### config.mk
export PLATFORM = asap7
export DESIGN_NAME = vector_load_unit
export DESIGN_NICKNAME = d
export VERILOG_FILES = /design/src/rtl/vload_pkg.sv /design/src/rtl/vload_addr_gen.sv /design/src/rtl/vector_load_unit.sv
export SDC_FILE = /design/constraint.sdc
export NUM_CORES = 1
export LEC_CHECK = 0
export ABC_AREA = 0
export CAP_MARGIN = 20
export CORE_MARGIN = 1
export CORE_UTILIZATION = 65
export CORNER = BC
export CTS_BUF_LIST = BUFx4_ASAP7_75t_R
export DETAILED_ROUTE_END_ITERATION = 7
export DONT_BUFFER_PORTS = 1
export PLACE_DENSITY = 0.84
export SETUP_SLACK_MARGIN = 30.0
export SYNTH_ARGS = -nofsm -noshare
export SYNTH_HDL_FRONTEND = slang
export SYNTH_SLANG_ARGS = --single-unit
### constraint.sdc
# times in ps, capacitances in fF
create_clock -name clk -period 310 [get_ports clk]
set_input_delay 15.5 -clock clk [delete_from_list [all_inputs] [get_ports clk]]
set_output_delay 15.5 -clock clk [all_outputs]
set_load 2 [all_outputs]
### src/rtl/vload_pkg.sv
// -----------------------------------------------------------------------------
// vload_pkg
// Shared definitions for the vector load unit: FSM state encoding and the
// geometry of a vector register (4 lanes of 32-bit words = 128 bits).
// -----------------------------------------------------------------------------
package vload_pkg;

   localparam int VLOAD_LANES = 4;    // lanes per vector register
   localparam int WORD_W      = 32;   // data memory word width
   localparam int VREG_W      = 128;  // vector register width
   localparam int LANE_W      = 2;    // lane (column) index width
   localparam int VREG_ADDR_W = 4;    // vector register (row) index width

   // Index of the final lane; reaching it ends the command.
   localparam logic [LANE_W-1:0] LAST_LANE = LANE_W'(VLOAD_LANES - 1);

   typedef enum logic [2:0] {
      S_IDLE,
      S_REQ,
      S_WAIT,
      S_WRITE,
      S_DONE
   } vload_state_e;

endpackage

### src/rtl/vload_addr_gen.sv
// -----------------------------------------------------------------------------
// vload_addr_gen
// Lane address generator for the vector load unit. Produces
// base + lane*stride (mod 2^ADDR_W) without a multiplier: the base is loaded
// when a command is accepted and the latched stride is added once per lane.
//
// Ports:
//   clk, reset   clock, asynchronous active-high reset
//   load         accept a new command: addr <= base, stride latched
//   step         advance to the next lane: addr <= addr + stride
//   base         base word address of the command
//   stride       word stride between lanes
//   addr         registered memory word address for the current lane
// -----------------------------------------------------------------------------
module vload_addr_gen
   import vload_pkg::*;
#(
   parameter int ADDR_W = 16
) (
   input  logic              clk,
   input  logic              reset,
   input  logic              load,
   input  logic              step,
   input  logic [ADDR_W-1:0] base,
   input  logic [ADDR_W-1:0] stride,
   output logic [ADDR_W-1:0] addr
);

   logic [ADDR_W-1:0] addr_q, addr_d;
   logic [ADDR_W-1:0] stride_q, stride_d;

   always_comb begin
      // NOTE: every signal written here gets a default first, so no path
      // leaves it unassigned and no latch is inferred.
      addr_d   = addr_q;
      stride_d = stride_q;
      if (load) begin
         addr_d   = base;
         stride_d = stride;
      end else if (step) begin
         // Natural truncation gives the required wrap-around at 2^ADDR_W.
         addr_d = addr_q + stride_q;
      end
   end

   always_ff @(posedge clk or posedge reset) begin
      // NOTE: sequential state uses non-blocking assignments so every flop
      // samples its _d value from before the edge, independent of order.
      if (reset) begin
         addr_q   <= '0;
         stride_q <= '0;
      end else begin
         addr_q   <= addr_d;
         stride_q <= stride_d;
      end
   end

   assign addr = addr_q;

endmodule

### src/rtl/vector_load_unit.sv
// -----------------------------------------------------------------------------
// vector_load_unit
// Loads one 128-bit vector register from 32-bit data memory as four word
// reads (lanes 0..3), writing each word into the register set through its
// row/column lane-write port. One command at a time; 'done' pulses for one
// cycle once all four lanes are written.
//
// Build option: define VLOAD_STRIDE_EN to add the cmd_stride port (lane
// addresses base + lane*stride). Without it the stride is fixed to 1.
//
// Ports:
//   clk, reset          clock, asynchronous active-high reset
//   cmd_valid/ready     command handshake (ready only while idle)
//   cmd_addr, cmd_rd    base word address, destination vector register
//   cmd_stride          lane stride (VLOAD_STRIDE_EN only)
//   mem_req/addr/gnt    memory read request, held until granted
//   mem_rvalid/rdata    memory read response
//   writeEnable, mem_load_enable, writeAddressR, writeAddressC, writeData
//                       register-set lane write port
//   busy, done          command in progress, completion pulse
// -----------------------------------------------------------------------------
module vector_load_unit
   import vload_pkg::*;
#(
   parameter int ADDR_W = 16
) (
   input  logic                   clk,
   input  logic                   reset,
   input  logic                   cmd_valid,
   output logic                   cmd_ready,
   input  logic [ADDR_W-1:0]      cmd_addr,
   input  logic [VREG_ADDR_W-1:0] cmd_rd,
`ifdef VLOAD_STRIDE_EN
   input  logic [ADDR_W-1:0]      cmd_stride,
`endif
   output logic                   mem_req,
   output logic [ADDR_W-1:0]      mem_addr,
   input  logic                   mem_gnt,
   input  logic                   mem_rvalid,
   input  logic [WORD_W-1:0]      mem_rdata,
   output logic                   writeEnable,
   output logic                   mem_load_enable,
   output logic [VREG_ADDR_W-1:0] writeAddressR,
   output logic [LANE_W-1:0]      writeAddressC,
   output logic [VREG_W-1:0]      writeData,
   output logic                   busy,
   output logic                   done
);

   vload_state_e           state_q, state_d;
   logic [LANE_W-1:0]      lane_q, lane_d;
   logic [VREG_ADDR_W-1:0] rd_q, rd_d;
   logic [WORD_W-1:0]      word_q, word_d;
   logic [VREG_ADDR_W-1:0] wr_row_q, wr_row_d;
   logic [LANE_W-1:0]      wr_col_q, wr_col_d;

   logic              addr_load;
   logic              addr_step;
   logic [ADDR_W-1:0] stride_in;

`ifdef VLOAD_STRIDE_EN
   assign stride_in = cmd_stride;
`else
   assign stride_in = ADDR_W'(1);
`endif

   // ---------------------------------------------------------------------
   // Next-state logic
   // ---------------------------------------------------------------------
   always_comb begin
      state_d   = state_q;
      lane_d    = lane_q;
      rd_d      = rd_q;
      word_d    = word_q;
      wr_row_d  = wr_row_q;
      wr_col_d  = wr_col_q;
      addr_load = 1'b0;
      addr_step = 1'b0;

      unique case (state_q)
         S_IDLE: begin
            if (cmd_valid) begin
               rd_d      = cmd_rd;
               lane_d    = '0;
               addr_load = 1'b1;
               state_d   = S_REQ;
            end
         end
         S_REQ: begin
            // Request and address stay put until the memory grants.
            if (mem_gnt) begin
               state_d = S_WAIT;
            end
         end
         S_WAIT: begin
            // Write-port fields are registered here so they are stable for
            // the whole WRITE cycle. rvalid seen in any other state is a
            // stale response and is dropped.
            if (mem_rvalid) begin
               word_d   = mem_rdata;
               wr_row_d = rd_q;
               wr_col_d = lane_q;
               state_d  = S_WRITE;
            end
         end
         S_WRITE: begin
            if (lane_q == LAST_LANE) begin
               state_d = S_DONE;
            end else begin
               lane_d    = lane_q + LANE_W'(1);
               addr_step = 1'b1;
               state_d   = S_REQ;
            end
         end
         S_DONE: begin
            state_d = S_IDLE;
         end
         default: begin
            state_d = S_IDLE;
         end
      endcase
   end

   always_ff @(posedge clk or posedge reset) begin
      if (reset) begin
         state_q  <= S_IDLE;
         lane_q   <= '0;
         rd_q     <= '0;
         word_q   <= '0;
         wr_row_q <= '0;
         wr_col_q <= '0;
      end else begin
         state_q  <= state_d;
         lane_q   <= lane_d;
         rd_q     <= rd_d;
         word_q   <= word_d;
         wr_row_q <= wr_row_d;
         wr_col_q <= wr_col_d;
      end
   end

   vload_addr_gen #(
      .ADDR_W (ADDR_W)
   ) u_addr_gen (
      .clk    (clk),
      .reset  (reset),
      .load   (addr_load),
      .step   (addr_step),
      .base   (cmd_addr),
      .stride (stride_in),
      .addr   (mem_addr)
   );

   // Control outputs decode only the registered state.
   assign cmd_ready       = (state_q == S_IDLE);
   assign busy            = (state_q != S_IDLE);
   assign mem_req         = (state_q == S_REQ);
   assign writeEnable     = (state_q == S_WRITE);
   assign mem_load_enable = (state_q == S_WRITE);
   assign done            = (state_q == S_DONE);

   assign writeAddressR = wr_row_q;
   assign writeAddressC = wr_col_q;
   assign writeData     = {{(VREG_W - WORD_W){1'b0}}, word_q};

endmodule

Word-level counts from Yosys, hierarchy flattened
Cells that the tools add are included.
{"block": "word_totals", "ff_bits": 64, "out_inout_bits": 156}
{"block": "classes", "n_addsub": 2, "eq_ne": 9, "n_mux": 14, "n_reduce_logical": 8}
{"cell": "16-bit two-way mux", "count": 2}
{"cell": "16-bit by 1-bit adder with 16-bit output", "count": 1}
{"cell": "3-bit two-way mux", "count": 4}
{"cell": "3-bit one-hot mux with 4 select lines", "count": 1}
{"cell": "3-bit by 2-bit equality test with 1-bit output, second input constant", "count": 2}
{"cell": "2-bit != test, second input constant", "count": 3}
{"cell": "3-bit AND reduction", "count": 2}
{"cell": "1-bit two-way mux", "count": 4}
{"cell": "2-bit two-way mux", "count": 2}
{"cell": "2-bit one-hot mux with 2 select lines", "count": 1}
{"cell": "2-bit AND reduction", "count": 2}
{"cell": "2-bit nonzero test", "count": 2}
{"cell": "3-bit by 1-bit equality test with 1-bit output, second input constant", "count": 1}
{"cell": "3-bit equality test, second input constant", "count": 1}
{"cell": "3-bit logical NOT", "count": 1}
{"cell": "3-bit nonzero test", "count": 1}
{"cell": "2-bit by 1-bit adder with 2-bit output, second input constant", "count": 1}
{"cell": "2-bit equality test, second input constant", "count": 1}
{"cell": "2-bit by 1-bit != test with 1-bit output, second input constant", "count": 1}

Logic depth before layout (Yosys ltp)
Gate-level depths: netlist of run 1.
{"block": "logic_depth", "depth_word": 5, "ltp_mapped": 7, "ltp_nobuf": 4}

Hierarchy
Synthesis of run 1 repeated with hierarchy kept, for this count alone.
{"block": "hier_totals", "hier_cells": 644, "area_unflattened_um2": 82.916}
{"mod": "vload_addr_gen", "n_inst": 1, "cells_each": 322, "area_per_inst_um2": 42.384, "seq_area_each_um2": 12.131}
{"mod": "vector_load_unit", "n_inst": 1, "cells_each": 322, "area_per_inst_um2": 40.532, "seq_area_each_um2": 17.817}

Least setup slack after synthesis of run 1
OpenSTA, ideal clock, no wires.
{"block": "synth_timing", "path_type": "register to register", "from": "register u_addr_gen.addr_q[1] (netlist: u_addr_gen.addr[1])", "to": "register u_addr_gen.addr_q[5] (netlist: u_addr_gen.addr[5])", "setup_time_ps": 5.9, "t_arrival_ps": 186.8, "required_ps": 304.1, "slack_ps": 117.3, "path_stages_with_launch": 6, "path_buffers": 1, "path_cell_list": "DFFASRHQNx1 > OR5x1 > BUFx6f > OR4x2 > OR3x1 > OA211x2"}
{"block": "synth_via", "elab_chain_cells": 3}
{"item": "start: declaration", "line_no": "vload_addr_gen.sv:29", "source": "logic [ADDR_W-1:0] addr_q, addr_d;"}
{"item": "start signal: assignment", "line_no": "vload_addr_gen.sv:53", "source": "addr_q <= addr_d;"}
{"item": "16-bit by 1-bit adder with 16-bit output", "line_no": "vload_addr_gen.sv:42", "source": "addr_d = addr_q + stride_q;"}
{"item": "16-bit two-way mux", "line_no": "vload_addr_gen.sv:40", "source": "end else if (step) begin"}
{"item": "16-bit two-way mux", "line_no": "vload_addr_gen.sv:37", "source": "if (load) begin"}
No other way between the ends. The select of a mux whose other input is x is not followed.
A chain may end at the register's enable or synchronous reset.

Worst setup path in the final report of run 1
{"block": "layout_timing", "from": "register state_q[2]", "to": "register word_q[1]"}
{"block": "layout_via", "elab_chain_cells": 2}
{"item": "start: declaration", "line_no": "vector_load_unit.sv:50", "source": "vload_state_e state_q, state_d;"}
{"item": "start signal: assignment", "line_no": "vector_load_unit.sv:133", "source": "state_q <= state_d;"}
{"item": "3-bit by 2-bit equality test with 1-bit output", "line_no": "vector_load_unit.sv:80", "source": "unique case (state_q)"}
{"item": "2-bit AND reduction (no source line)"}
{"item": "end signal: assignment", "line_no": "vector_load_unit.sv:136", "source": "word_q <= word_d;"}
{"item": "end: declaration", "line_no": "vector_load_unit.sv:53", "source": "logic [WORD_W-1:0] word_q, word_d;"}
No other way between the ends.

==> results of run 1 <==
[worst max-delay path by stage]
stage                        from            endpoint  slack (ps)
2_1_floorplan  u_addr_gen.addr[1]  u_addr_gen.addr[5]         117
3_3_place_gp           state_q[2]           word_q[1]          92
3_5_place_dp           state_q[2]           word_q[5]          82
4_1_cts                state_q[2]          word_q[15]          68
5_1_grt                state_q[2]           word_q[2]          60
6_report               state_q[2]           word_q[1]          62
[metal layers]
metal  vias to the layer above  wire length (um)  global-route usage
M3                         460               626              0.2554
M1                        1501                 -                   -
M2                        2176               356              0.2439
M4                         105               233             0.06656
M6                           0                 0                   0
M7                           -                 0                   0
M5                           0                90             0.04990
[layout make-up]
type	instances	share of cell area
well taps	66	0.02952
tie cells	160	0.1074
clock inverters	7	0.008723
clock buffers	9	0.01409
inverters	64	0.04317
repair buffers	119	0.1335
flip-flops and latches	64	0.3722
multi-input cells	190	0.2914
[state kept, by name (all words and copies together) (netlist names)]
name,cells
u_addr_gen.stride_q,1
writeAddressR,4
writeAddressC,2
lane_q,2
state_q,3
rd_q,4
u_addr_gen.addr,16
word_q,32
[Yosys cell counts (all sizes together)]
cell,instances
BUF,116
DFFASRHQN,64
INV,64
OA21,44
OR2,35
AO21,16
NAND2,16
OR3,15
AND3,12
AO32,7
NOR2,7
OA211,7
AO221,6
AND4,5
OR4,5
AND2,3
AND5,3
AOI211,2
NOR3,2
OR5,2
AO31,1
OA33,1
OAI21,1
TIEHI,1
TIELO,1
[critical path: cells and delay by family, from the launching register on]
| family | cells | cell delay [ps] |
|---|---|---|
| compound gates | 1 | 15 |
| simple gates | 3 | 128 |
| flops | 1 | 64 |
| buf+inv | 1 | 13 |
[timing repair]
action,4_1_cts,5_1_grt
setup buffers,0,0
hold endpoints to repair,55,4
hold buffers,113,4
[kinds of logic (layout without fill, tap and decap cells)]
| family | count (synthesis) | after routing | synth area share |
|---|---|---|---|
| flops | 64 | 64 | 0.4428 |
| compound gates | 85 | 85 | 0.1687 |
| other cells | 2 | 160 | 0.001597 |
| buf+inv | 180 | 199 | 0.2089 |
| simple gates | 105 | 105 | 0.1780 |
[stage by stage]
| step | cells | worst slack, ps | power [mW] | hold WS, ps | cell area, um^2 |
|---|---|---|---|---|---|
| floorplan | 594 | 117.3 | 1.304 | 20.38 | 61.70 |
| global placement | 546 | 91.61 | 1.311 | 20.03 | 55.17 |
| detailed placement | 546 | 82.47 | 1.324 | 20.19 | 55.17 |
| CTS | 675 | 68.23 | 1.610 | -3.335 | 64.90 |
| global route | 679 | 59.66 | 1.673 | 1.679 | 65.19 |
| finish | 679 | 61.88 | 1.624 | 0.9761 | 65.19 |
[where the power goes]
| group | total, mW | leakage, nW | internal [mW] | switching, mW |
|---|---|---|---|---|
| logic | 0.769 | 22.5 | 0.355 | 0.415 |
| clock network | 0.208 | 1.09 | 0.0824 | 0.126 |
| registers | 0.646 | 7.67 | 0.538 | 0.108 |
==> flow_summary.ini, run 1 <==
[run_status]
outcome = finished, final reports clean

[place]
detailed_place_hpwl_um = 865.4
gp_congestion = 0.5525
numPortBuffers = 0

[pwr]
power_leakage_nw = 31.27
power-per-cell-area_nw_per_um2 = 24910
vdd_ir_drop_max_mv = 6.068

[logic_synthesis]
syn_area_um2 = 54.79
synthTopCellsByArea = DFFASRHQNx1_ASAP7_75t_R 44%, BUFx2_ASAP7_75t_R 15%, OA21x2_ASAP7_75t_R 8.2%, OR2x2_ASAP7_75t_R 5.4%, INVx1_ASAP7_75t_R 5.1%
synthCells = 436
synth_seq_area_share = 0.4428
ys_seq_elements = 64
synthDominantCellAreaShare = 0.4428
syn_area_cell_um2 = 0.1257
yosysTopAreaCell = DFFASRHQNx1_ASAP7_75t_R
yosys_warnings = 1
netlist-cell-type-count = 31

[clock_network]
worst_setup_hold_path_clk_slew_ps = 17
clock_tree.buffer_depth = 2
cts_tree = done
cts_resized = 0
numClockSinks = 64
htree_levels = 3
clk-insertion-delay-late_ps = 46
clockRootBuffer = BUFx4_ASAP7_75t_R
cts-buffers-inserted = 9

[grt]
global_route.overflow_total = 0
grt_pass1_wl_um = 1975
pin_count_of_the_biggest_net_entering_global_routing = 65
via_count_of_the_first_global_routing_pass = 4116
grt_util_all_layers = 0.1251

[job]
cap_violations = 0

[die]
core_um2 = 81.31
initial_util = 0.6738
rows = 33
die_w_um = 11.18
io_pins = 213
chipHeight_um = 11.18
fp.dieArea_um2 = 125.0

[layout]
syn2layout_area_growth_pct = 18.97
most-common-layout-cells = 117 x BUFx2_ASAP7_75t_R, 96 x TIELOx1_ASAP7_75t_R, 64 x DFFASRHQNx1_ASAP7_75t_R, 64 x TIEHIx1_ASAP7_75t_R, 63 x INVx1_ASAP7_75t_R
multiInputGateArea_um2 = 19.00
utilization = 0.8017
num_antenna_cells = 0
filler_cell_count = 374
most_frequent_standard_cell_in_the_layout_excluding_fill_and_tap_cells = BUFx2_ASAP7_75t_R
drive_gt1_frac = 0.3752
register_area_um2 = 24.26
nets = 665

[timing]
timing.clock.skew_ps = 2.316
layout_min_cycle_time_ps = 248.1
grt_setup_unrepaired = false
setup_violations = 0
max_slew_margin = 0.3440
final-max-slew-violation-count = 0
worst_slew_pin_slew_ps = 209.9
achievable-frequency_mhz = 4030
final.period_utilization = 0.8004
setup_tns_ps = 0
final-hold-violation-count = 0

[drt]
detailed_routing_iteration_count_for_the_pre_antenna_repair_pass = 4
num_vias = 4242
final_antenna_net_count = 0
post-route-drc-count = 0
detail_route.wl_per_cell_um = 1.922
first_iter_violations = 170
drt-vias-per-instance = 6.247
wirelength_um = 1305

[setup_path]
crit_path_max_incr_delay_ps = 71
critical_path.endpoint_type = register
path_cells = NAND2x1 -> OR3x1 -> OR2x2 -> BUFx2 -> OA21x2
rr_endpoint = word_q[1]
worstRegToRegCells = 5
r2r_start = state_q[2]
cp_slowest_cell = OR3x1_ASAP7_75t_R
path_max_fanout = 32
startpoint_type = register
setup.reg_to_reg.worst_slack_ps = 62
crit_path_kind = register to register
crit_arrival_ps = 280
timing.critical_path.required_ps = 342

[min_path]
hold_path_class = primary input to asynchronous set/reset pin
(Power assumes the default switching activity.)
==> inputs of run 2 (changes only) <==
Clock period 310 ps to 230 ps, I/O delays scaled along.
==> run 2 against run 1 <==
Against the previous run: first-iteration DRC count fell by 14%; design area up 3.2%; non-clock buffer count up 25; die area unchanged; maximum frequency increased by 25%; critical path depth is 1 lower.
==> flow_summary.ini, run 2 (same netlist as run 1, synthesis figures left out) <==
[run_status]
outcome = finished, final reports clean

[die]
fp.dieArea_um2 = 125.0
core_um2 = 81.31
io_pins = 213
chipHeight_um = 11.18
die_w_um = 11.18
initial_util = 0.6738
rows = 33

[timing]
whs_ps = 1.353
final-max-slew-violation-count = 0
final-hold-violation-count = 0
timing.clock.skew_ps = 2.357
max_slew_margin = 0.6972
layout_min_cycle_time_ps = 198.9
final.period_utilization = 0.8647
setup_tns_ps = 0
worst_slew_pin_slew_ps = 96.90
achievable-frequency_mhz = 5028
grt_setup_unrepaired = false
setup_violations = 0

[pwr]
internal_portion_of_total_power_mw = 1.325
power-per-cell-area_nw_per_um2 = 32300
clock_power_share = 0.129
swShare = 0.3898
power_leakage_nw = 31.20
share_seq_of_total_power = 0.395
vdd_ir_drop_max_mv = 8.182
switchingPower_mw = 0.8466
combinationalPowerShare = 0.476

[layout]
most_frequent_standard_cell_in_the_layout_excluding_fill_and_tap_cells = BUFx2_ASAP7_75t_R
most-common-layout-cells = 133 x BUFx2_ASAP7_75t_R, 96 x TIELOx1_ASAP7_75t_R, 64 x DFFASRHQNx1_ASAP7_75t_R, 64 x TIEHIx1_ASAP7_75t_R, 63 x INVx1_ASAP7_75t_R
num_antenna_cells = 0
post-route-cell-area_um2 = 67.24
reg.largest.list = word_q (32), u_addr_gen.addr (16)
register_with_the_most_flip_flops = word_q
max_ffs_per_register = 32
drive_gt1_frac = 0.4003
syn2layout_area_growth_pct = 22.72
nets = 690

[grt]
grt_pass1_wl_um = 1935
global_route.overflow_total = 0
pin_count_of_the_biggest_net_entering_global_routing = 45
grt_util_all_layers = 0.1219
via_count_of_the_first_global_routing_pass = 4070

[drt]
first_iter_violations = 146
drt-vias-per-instance = 6.171
detailed_routing_iteration_count_for_the_pre_antenna_repair_pass = 4
num_vias = 4338
post-route-drc-count = 0
m4_wirelength_um = 250
detail_route.wl_per_cell_um = 1.873
wirelength_um = 1317
detail_route.wirelength.m2_um = 358
final_antenna_net_count = 0
wl_m3_um = 602

[clock_network]
clk-insertion-delay-late_ps = 45
cts_tree = done
htree_levels = 3
worst_setup_hold_path_clk_slew_ps = 15
numClockSinks = 64
clockRootBuffer = BUFx4_ASAP7_75t_R
clock_tree.buffer_depth = 2
cts-buffers-inserted = 9

[place]
placement.cell_area_um2 = 55.64
gp_congestion = 0.5833
detailed_place_hpwl_um = 842.4
numPortBuffers = 0

[min_path]
hold_path_class = primary input to register

[setup_path]
startpoint_type = register
crit_arrival_ps = 240
path_max_fanout = 8
timing.critical_path.required_ps = 271
crit_path_kind = register to register
critical_path.endpoint_type = register

[job]
cap_violations = 0
==> run 2: final cells by class <==
cell class	count	area, um^2
clock buffer	12	1.225
fill	338	14.07
inverter	64	2.814
sequential	64	24.26
tie	160	6.998
multi-input combinational	190	19.01
clock inverter	3	0.2333
tap	66	1.925
timing repair buffer	144	10.77
==> run 2: routing by layer <==
layer  vias up  share of wire  GRT usage
M4         113           0.19    0.07175
M7           -              0          0
M6           0              0          0
M1        1550              -          -
M2        2183           0.27     0.2308
M3         492           0.46     0.2419
M5           0          0.080    0.05833
==> run 2: through the flow <==
step                      setup slack [ps]  instances  total power, mW  utilization
after floorplan                      37.29        594            1.758            -
after global placement               32.65        550            1.779       0.6842
after detailed placement             29.03        550            1.794       0.6842
after CTS                            30.10        679            2.136       0.8046
after global routing                 30.19        703            2.237       0.8270
final                                31.13        703            2.172       0.8270
==> run 2: path summary, 6_finish.rpt <==
kind                               startpoint                   to  slack [ps]  depth (start not counted)
setup / recovery           u_addr_gen.addr[2]   u_addr_gen.addr[5]          31                          4
hold / removal                    cmd_addr[8]   u_addr_gen.addr[8]           1                          4
setup reg to reg           u_addr_gen.addr[2]   u_addr_gen.addr[5]          31                          4
hold reg to reg                       rd_q[2]     writeAddressR[2]          48                          2
max in group asynchronous               reset  u_addr_gen.addr[14]         180                          5
min in group asynchronous               reset              rd_q[1]           9                          5
==> run 2: timing repair <==
action                                 CTS  global route
gates resized for setup                  1             0
pin swaps                                0             0
setup endpoints to repair                1            19
setup buffers                            0             5
hold buffers                           114            19
endpoints found under the hold margin   84            19
==> run 2: worst max-delay path: stages, from the launching register on <==
cell and delay, ps:
DFFASRHQNx1_ASAP7_75t_R 48, OR5x2_ASAP7_75t_R 53, OR4x2_ASAP7_75t_R 42, OR3x1_ASAP7_75t_R 23
OA211x2_ASAP7_75t_R 26
==> run 2: power groups by stage <==
stage	Combinational (mW)	Sequential (mW)	Clock [mW]
2_1_floorplan	0.916	0.842	0
3_3_place_gp	0.911	0.868	0
3_5_place_dp	0.921	0.873	0
4_1_cts	0.994	0.862	0.281
5_1_grt	1.07	0.868	0.295
6_report	1.03	0.859	0.280
==> inputs of run 3 (changes only) <==
Settings changed: CELL_PAD_IN_SITES_DETAIL_PLACEMENT set to 1, CELL_PAD_IN_SITES_GLOBAL_PLACEMENT set to 1, CORE_ASPECT_RATIO set to 1.5, CORE_UTILIZATION 65 to 47, CTS_BUF_LIST BUFx4_ASAP7_75t_R to unset, PLACE_DENSITY 0.84 to unset, PLACE_DENSITY_LB_ADDON set to 0.1.
==> run 3 against run 2 <==
Against the previous run: clock power up 28%; utilization down 21 points; highest routed layer unchanged; via count up 1.0%; hold slack worse by 0.32 ps; non-clock buffer count up 15; largest cell class unchanged.
==> flow_summary.ini, run 3 (same netlist as run 1, synthesis figures left out) <==
[run_status]
outcome = finished, final reports clean

[timing]
final.period_utilization = 0.8540
final-max-slew-violation-count = 0
max_slew_margin = 0.6645
worst_slew_pin_slew_ps = 107.4
final-hold-violation-count = 0
setup_tns_ps = 0
grt_setup_unrepaired = true
achievable-frequency_mhz = 5091
layout_min_cycle_time_ps = 196.4
timing.clock.skew_ps = 2.757
setup_violations = 0
final_critical_path_setup_slack_ps = 33.59

[setup_path]
setup.reg_to_reg.worst_slack_ps = 34
crit_arrival_ps = 238
startpoint_type = register
cp_slowest_cell = DFFASRHQNx1_ASAP7_75t_R
rr_endpoint = u_addr_gen.addr[5]
crit_path_kind = register to register
timing.critical_path.required_ps = 272
r2r_start = u_addr_gen.stride_q[0]
path_cells = OR5x2 -> OR4x2 -> OR3x1 -> OA211x2
worstRegToRegCells = 4
crit_path_max_incr_delay_ps = 53
critical_path.endpoint_type = register
path_max_fanout = 8
critical_path.top_delay_family = simple AND/OR/NAND/NOR gates
number_of_buffer_and_inverter_instances_along_the_worst_setup_path = 0

[layout]
max_ffs_per_register = 32
register_with_the_most_flip_flops = word_q
num_antenna_cells = 0
syn2layout_area_growth_pct = 27.51
most-common-layout-cells = 147 x BUFx2_ASAP7_75t_R, 96 x TIELOx1_ASAP7_75t_R, 64 x DFFASRHQNx1_ASAP7_75t_R, 64 x TIEHIx1_ASAP7_75t_R, 63 x INVx1_ASAP7_75t_R
nets = 705
drive_gt1_frac = 0.4150
most_frequent_standard_cell_in_the_layout_excluding_fill_and_tap_cells = BUFx2_ASAP7_75t_R
reg.largest.list = word_q (32), u_addr_gen.addr (16)

[drt]
detail_route.wl_per_cell_um = 2.043
post-route-drc-count = 0
num_vias = 4383
final_antenna_net_count = 0
first_iter_violations = 115
detailed_routing_iteration_count_for_the_pre_antenna_repair_pass = 4
drt-vias-per-instance = 5.852
wirelength_um = 1530

[die]
rows = 48
chipHeight_um = 15.22
io_pins = 213
core_um2 = 113.4
fp.dieArea_um2 = 164.6
initial_util = 0.4833
die_w_um = 10.82

[clock_network]
cts_tree = done
worst_setup_hold_path_clk_slew_ps = 16
numClockSinks = 64
htree_levels = 3
clk-insertion-delay-late_ps = 46
clockRootBuffer = BUFx4_ASAP7_75t_R
cts-buffers-inserted = 9
clock_tree.buffer_depth = 2

[min_path]
hold_depth = 4
hold_path_startpoint = mem_rdata[7]
hold_path_class = primary input to register
hold-path-endpoint = word_q[7]

[place]
detailed_place_hpwl_um = 951.8
gp_congestion = 0.5576
numPortBuffers = 0
placement.setup.worst_slack_ps = 29.39

[grt]
via_count_of_the_first_global_routing_pass = 4267
global_route.overflow_total = 0
pin_count_of_the_biggest_net_entering_global_routing = 45
grt_pass1_wl_um = 2124
grt_util_all_layers = 0.1035

[pwr]
power-per-cell-area_nw_per_um2 = 32650
vdd_ir_drop_max_mv = 8.125
power_leakage_nw = 32.69

[job]
cap_violations = 0
-- run 3: changes by cell type in the layout (fill, tap and decap cells not counted) --
cell,previous run,this run
BUFx12_ASAP7_75t_R,0,2
BUFx2_ASAP7_75t_R,133,147
BUFx3_ASAP7_75t_R,9,8
BUFx4_ASAP7_75t_R,12,9
BUFx6f_ASAP7_75t_R,2,4
BUFx8_ASAP7_75t_R,0,2
INVx3_ASAP7_75t_R,2,1
INVx4_ASAP7_75t_R,1,2
-- run 3: cell type report --
type                       count  area [um^2]
inverter                      64        2.814
clock buffer                  13        1.735
fill                         972        43.51
clock inverter                 3       0.2479
multi-input combinational    190        19.01
tie                          160        6.998
sequential                    64        24.26
timing repair buffer         159        12.00
tap                           96        2.799
-- run 3: where the power goes --
part	internal (mW)	switching (mW)	leakage (nW)	total [mW]
Clock	0.198	0.159	1.63	0.357
Sequential	0.725	0.125	7.67	0.849
Combinational	0.487	0.589	23.4	1.08
-- run 3: worst register-to-register path, stage delays in order (launching register included) --
cell and delay [ps]:
DFFASRHQNx1_ASAP7_75t_R 53, OR5x2_ASAP7_75t_R 50, OR4x2_ASAP7_75t_R 42, OR3x1_ASAP7_75t_R 22
OA211x2_ASAP7_75t_R 25
-- run 3: routing by layer --
metal | vias up | global-route usage | routed length [um]
M7 | - | 0 | 0
M6 | 0 | 0 | 0
M5 | 0 | 0.05272 | 129
M4 | 150 | 0.04451 | 179
M3 | 397 | 0.2263 | 804
M2 | 2255 | 0.1807 | 417
M1 | 1581 | - | -
-- run 3: worst max-delay path by stage --
stage | startpoint | end | slack, ps | depth (start not counted)
2_1_floorplan | u_addr_gen.addr[1] | u_addr_gen.addr[5] | 37 | 5
3_3_place_gp | u_addr_gen.stride_q[0] | u_addr_gen.addr[5] | 31 | 4
3_5_place_dp | u_addr_gen.stride_q[0] | u_addr_gen.addr[5] | 29 | 4
4_1_cts | u_addr_gen.stride_q[0] | u_addr_gen.addr[5] | 30 | 4
5_1_grt | u_addr_gen.stride_q[0] | u_addr_gen.addr[5] | 29 | 4
6_report | u_addr_gen.stride_q[0] | u_addr_gen.addr[5] | 34 | 4
-- run 3: stage by stage --
| step | total power [mW] | utilization | cells | instance area, um^2 | hold WS, ps |
|---|---|---|---|---|---|
| CTS | 2.236 | 0.5948 | 718 | 67.43 | -10.80 |
| floorplan | 1.758 | - | 594 | 61.70 | 16.38 |
| global placement | 1.800 | 0.4992 | 581 | 56.60 | 16.03 |
| global route | 2.353 | 0.6163 | 749 | 69.87 | -0.6914 |
| finish | 2.281 | 0.6163 | 749 | 69.87 | 1.029 |
| detailed placement | 1.810 | 0.4992 | 581 | 56.60 | 16.48 |
-- run 3: what timing repair did --
item / in CTS / in global routing
hold buffers: 120 / 27
setup buffers: 1 / 4
endpoints found under the hold margin: 86 / 26
gates resized for setup: 1 / 0
setup endpoints to repair: 3 / 4
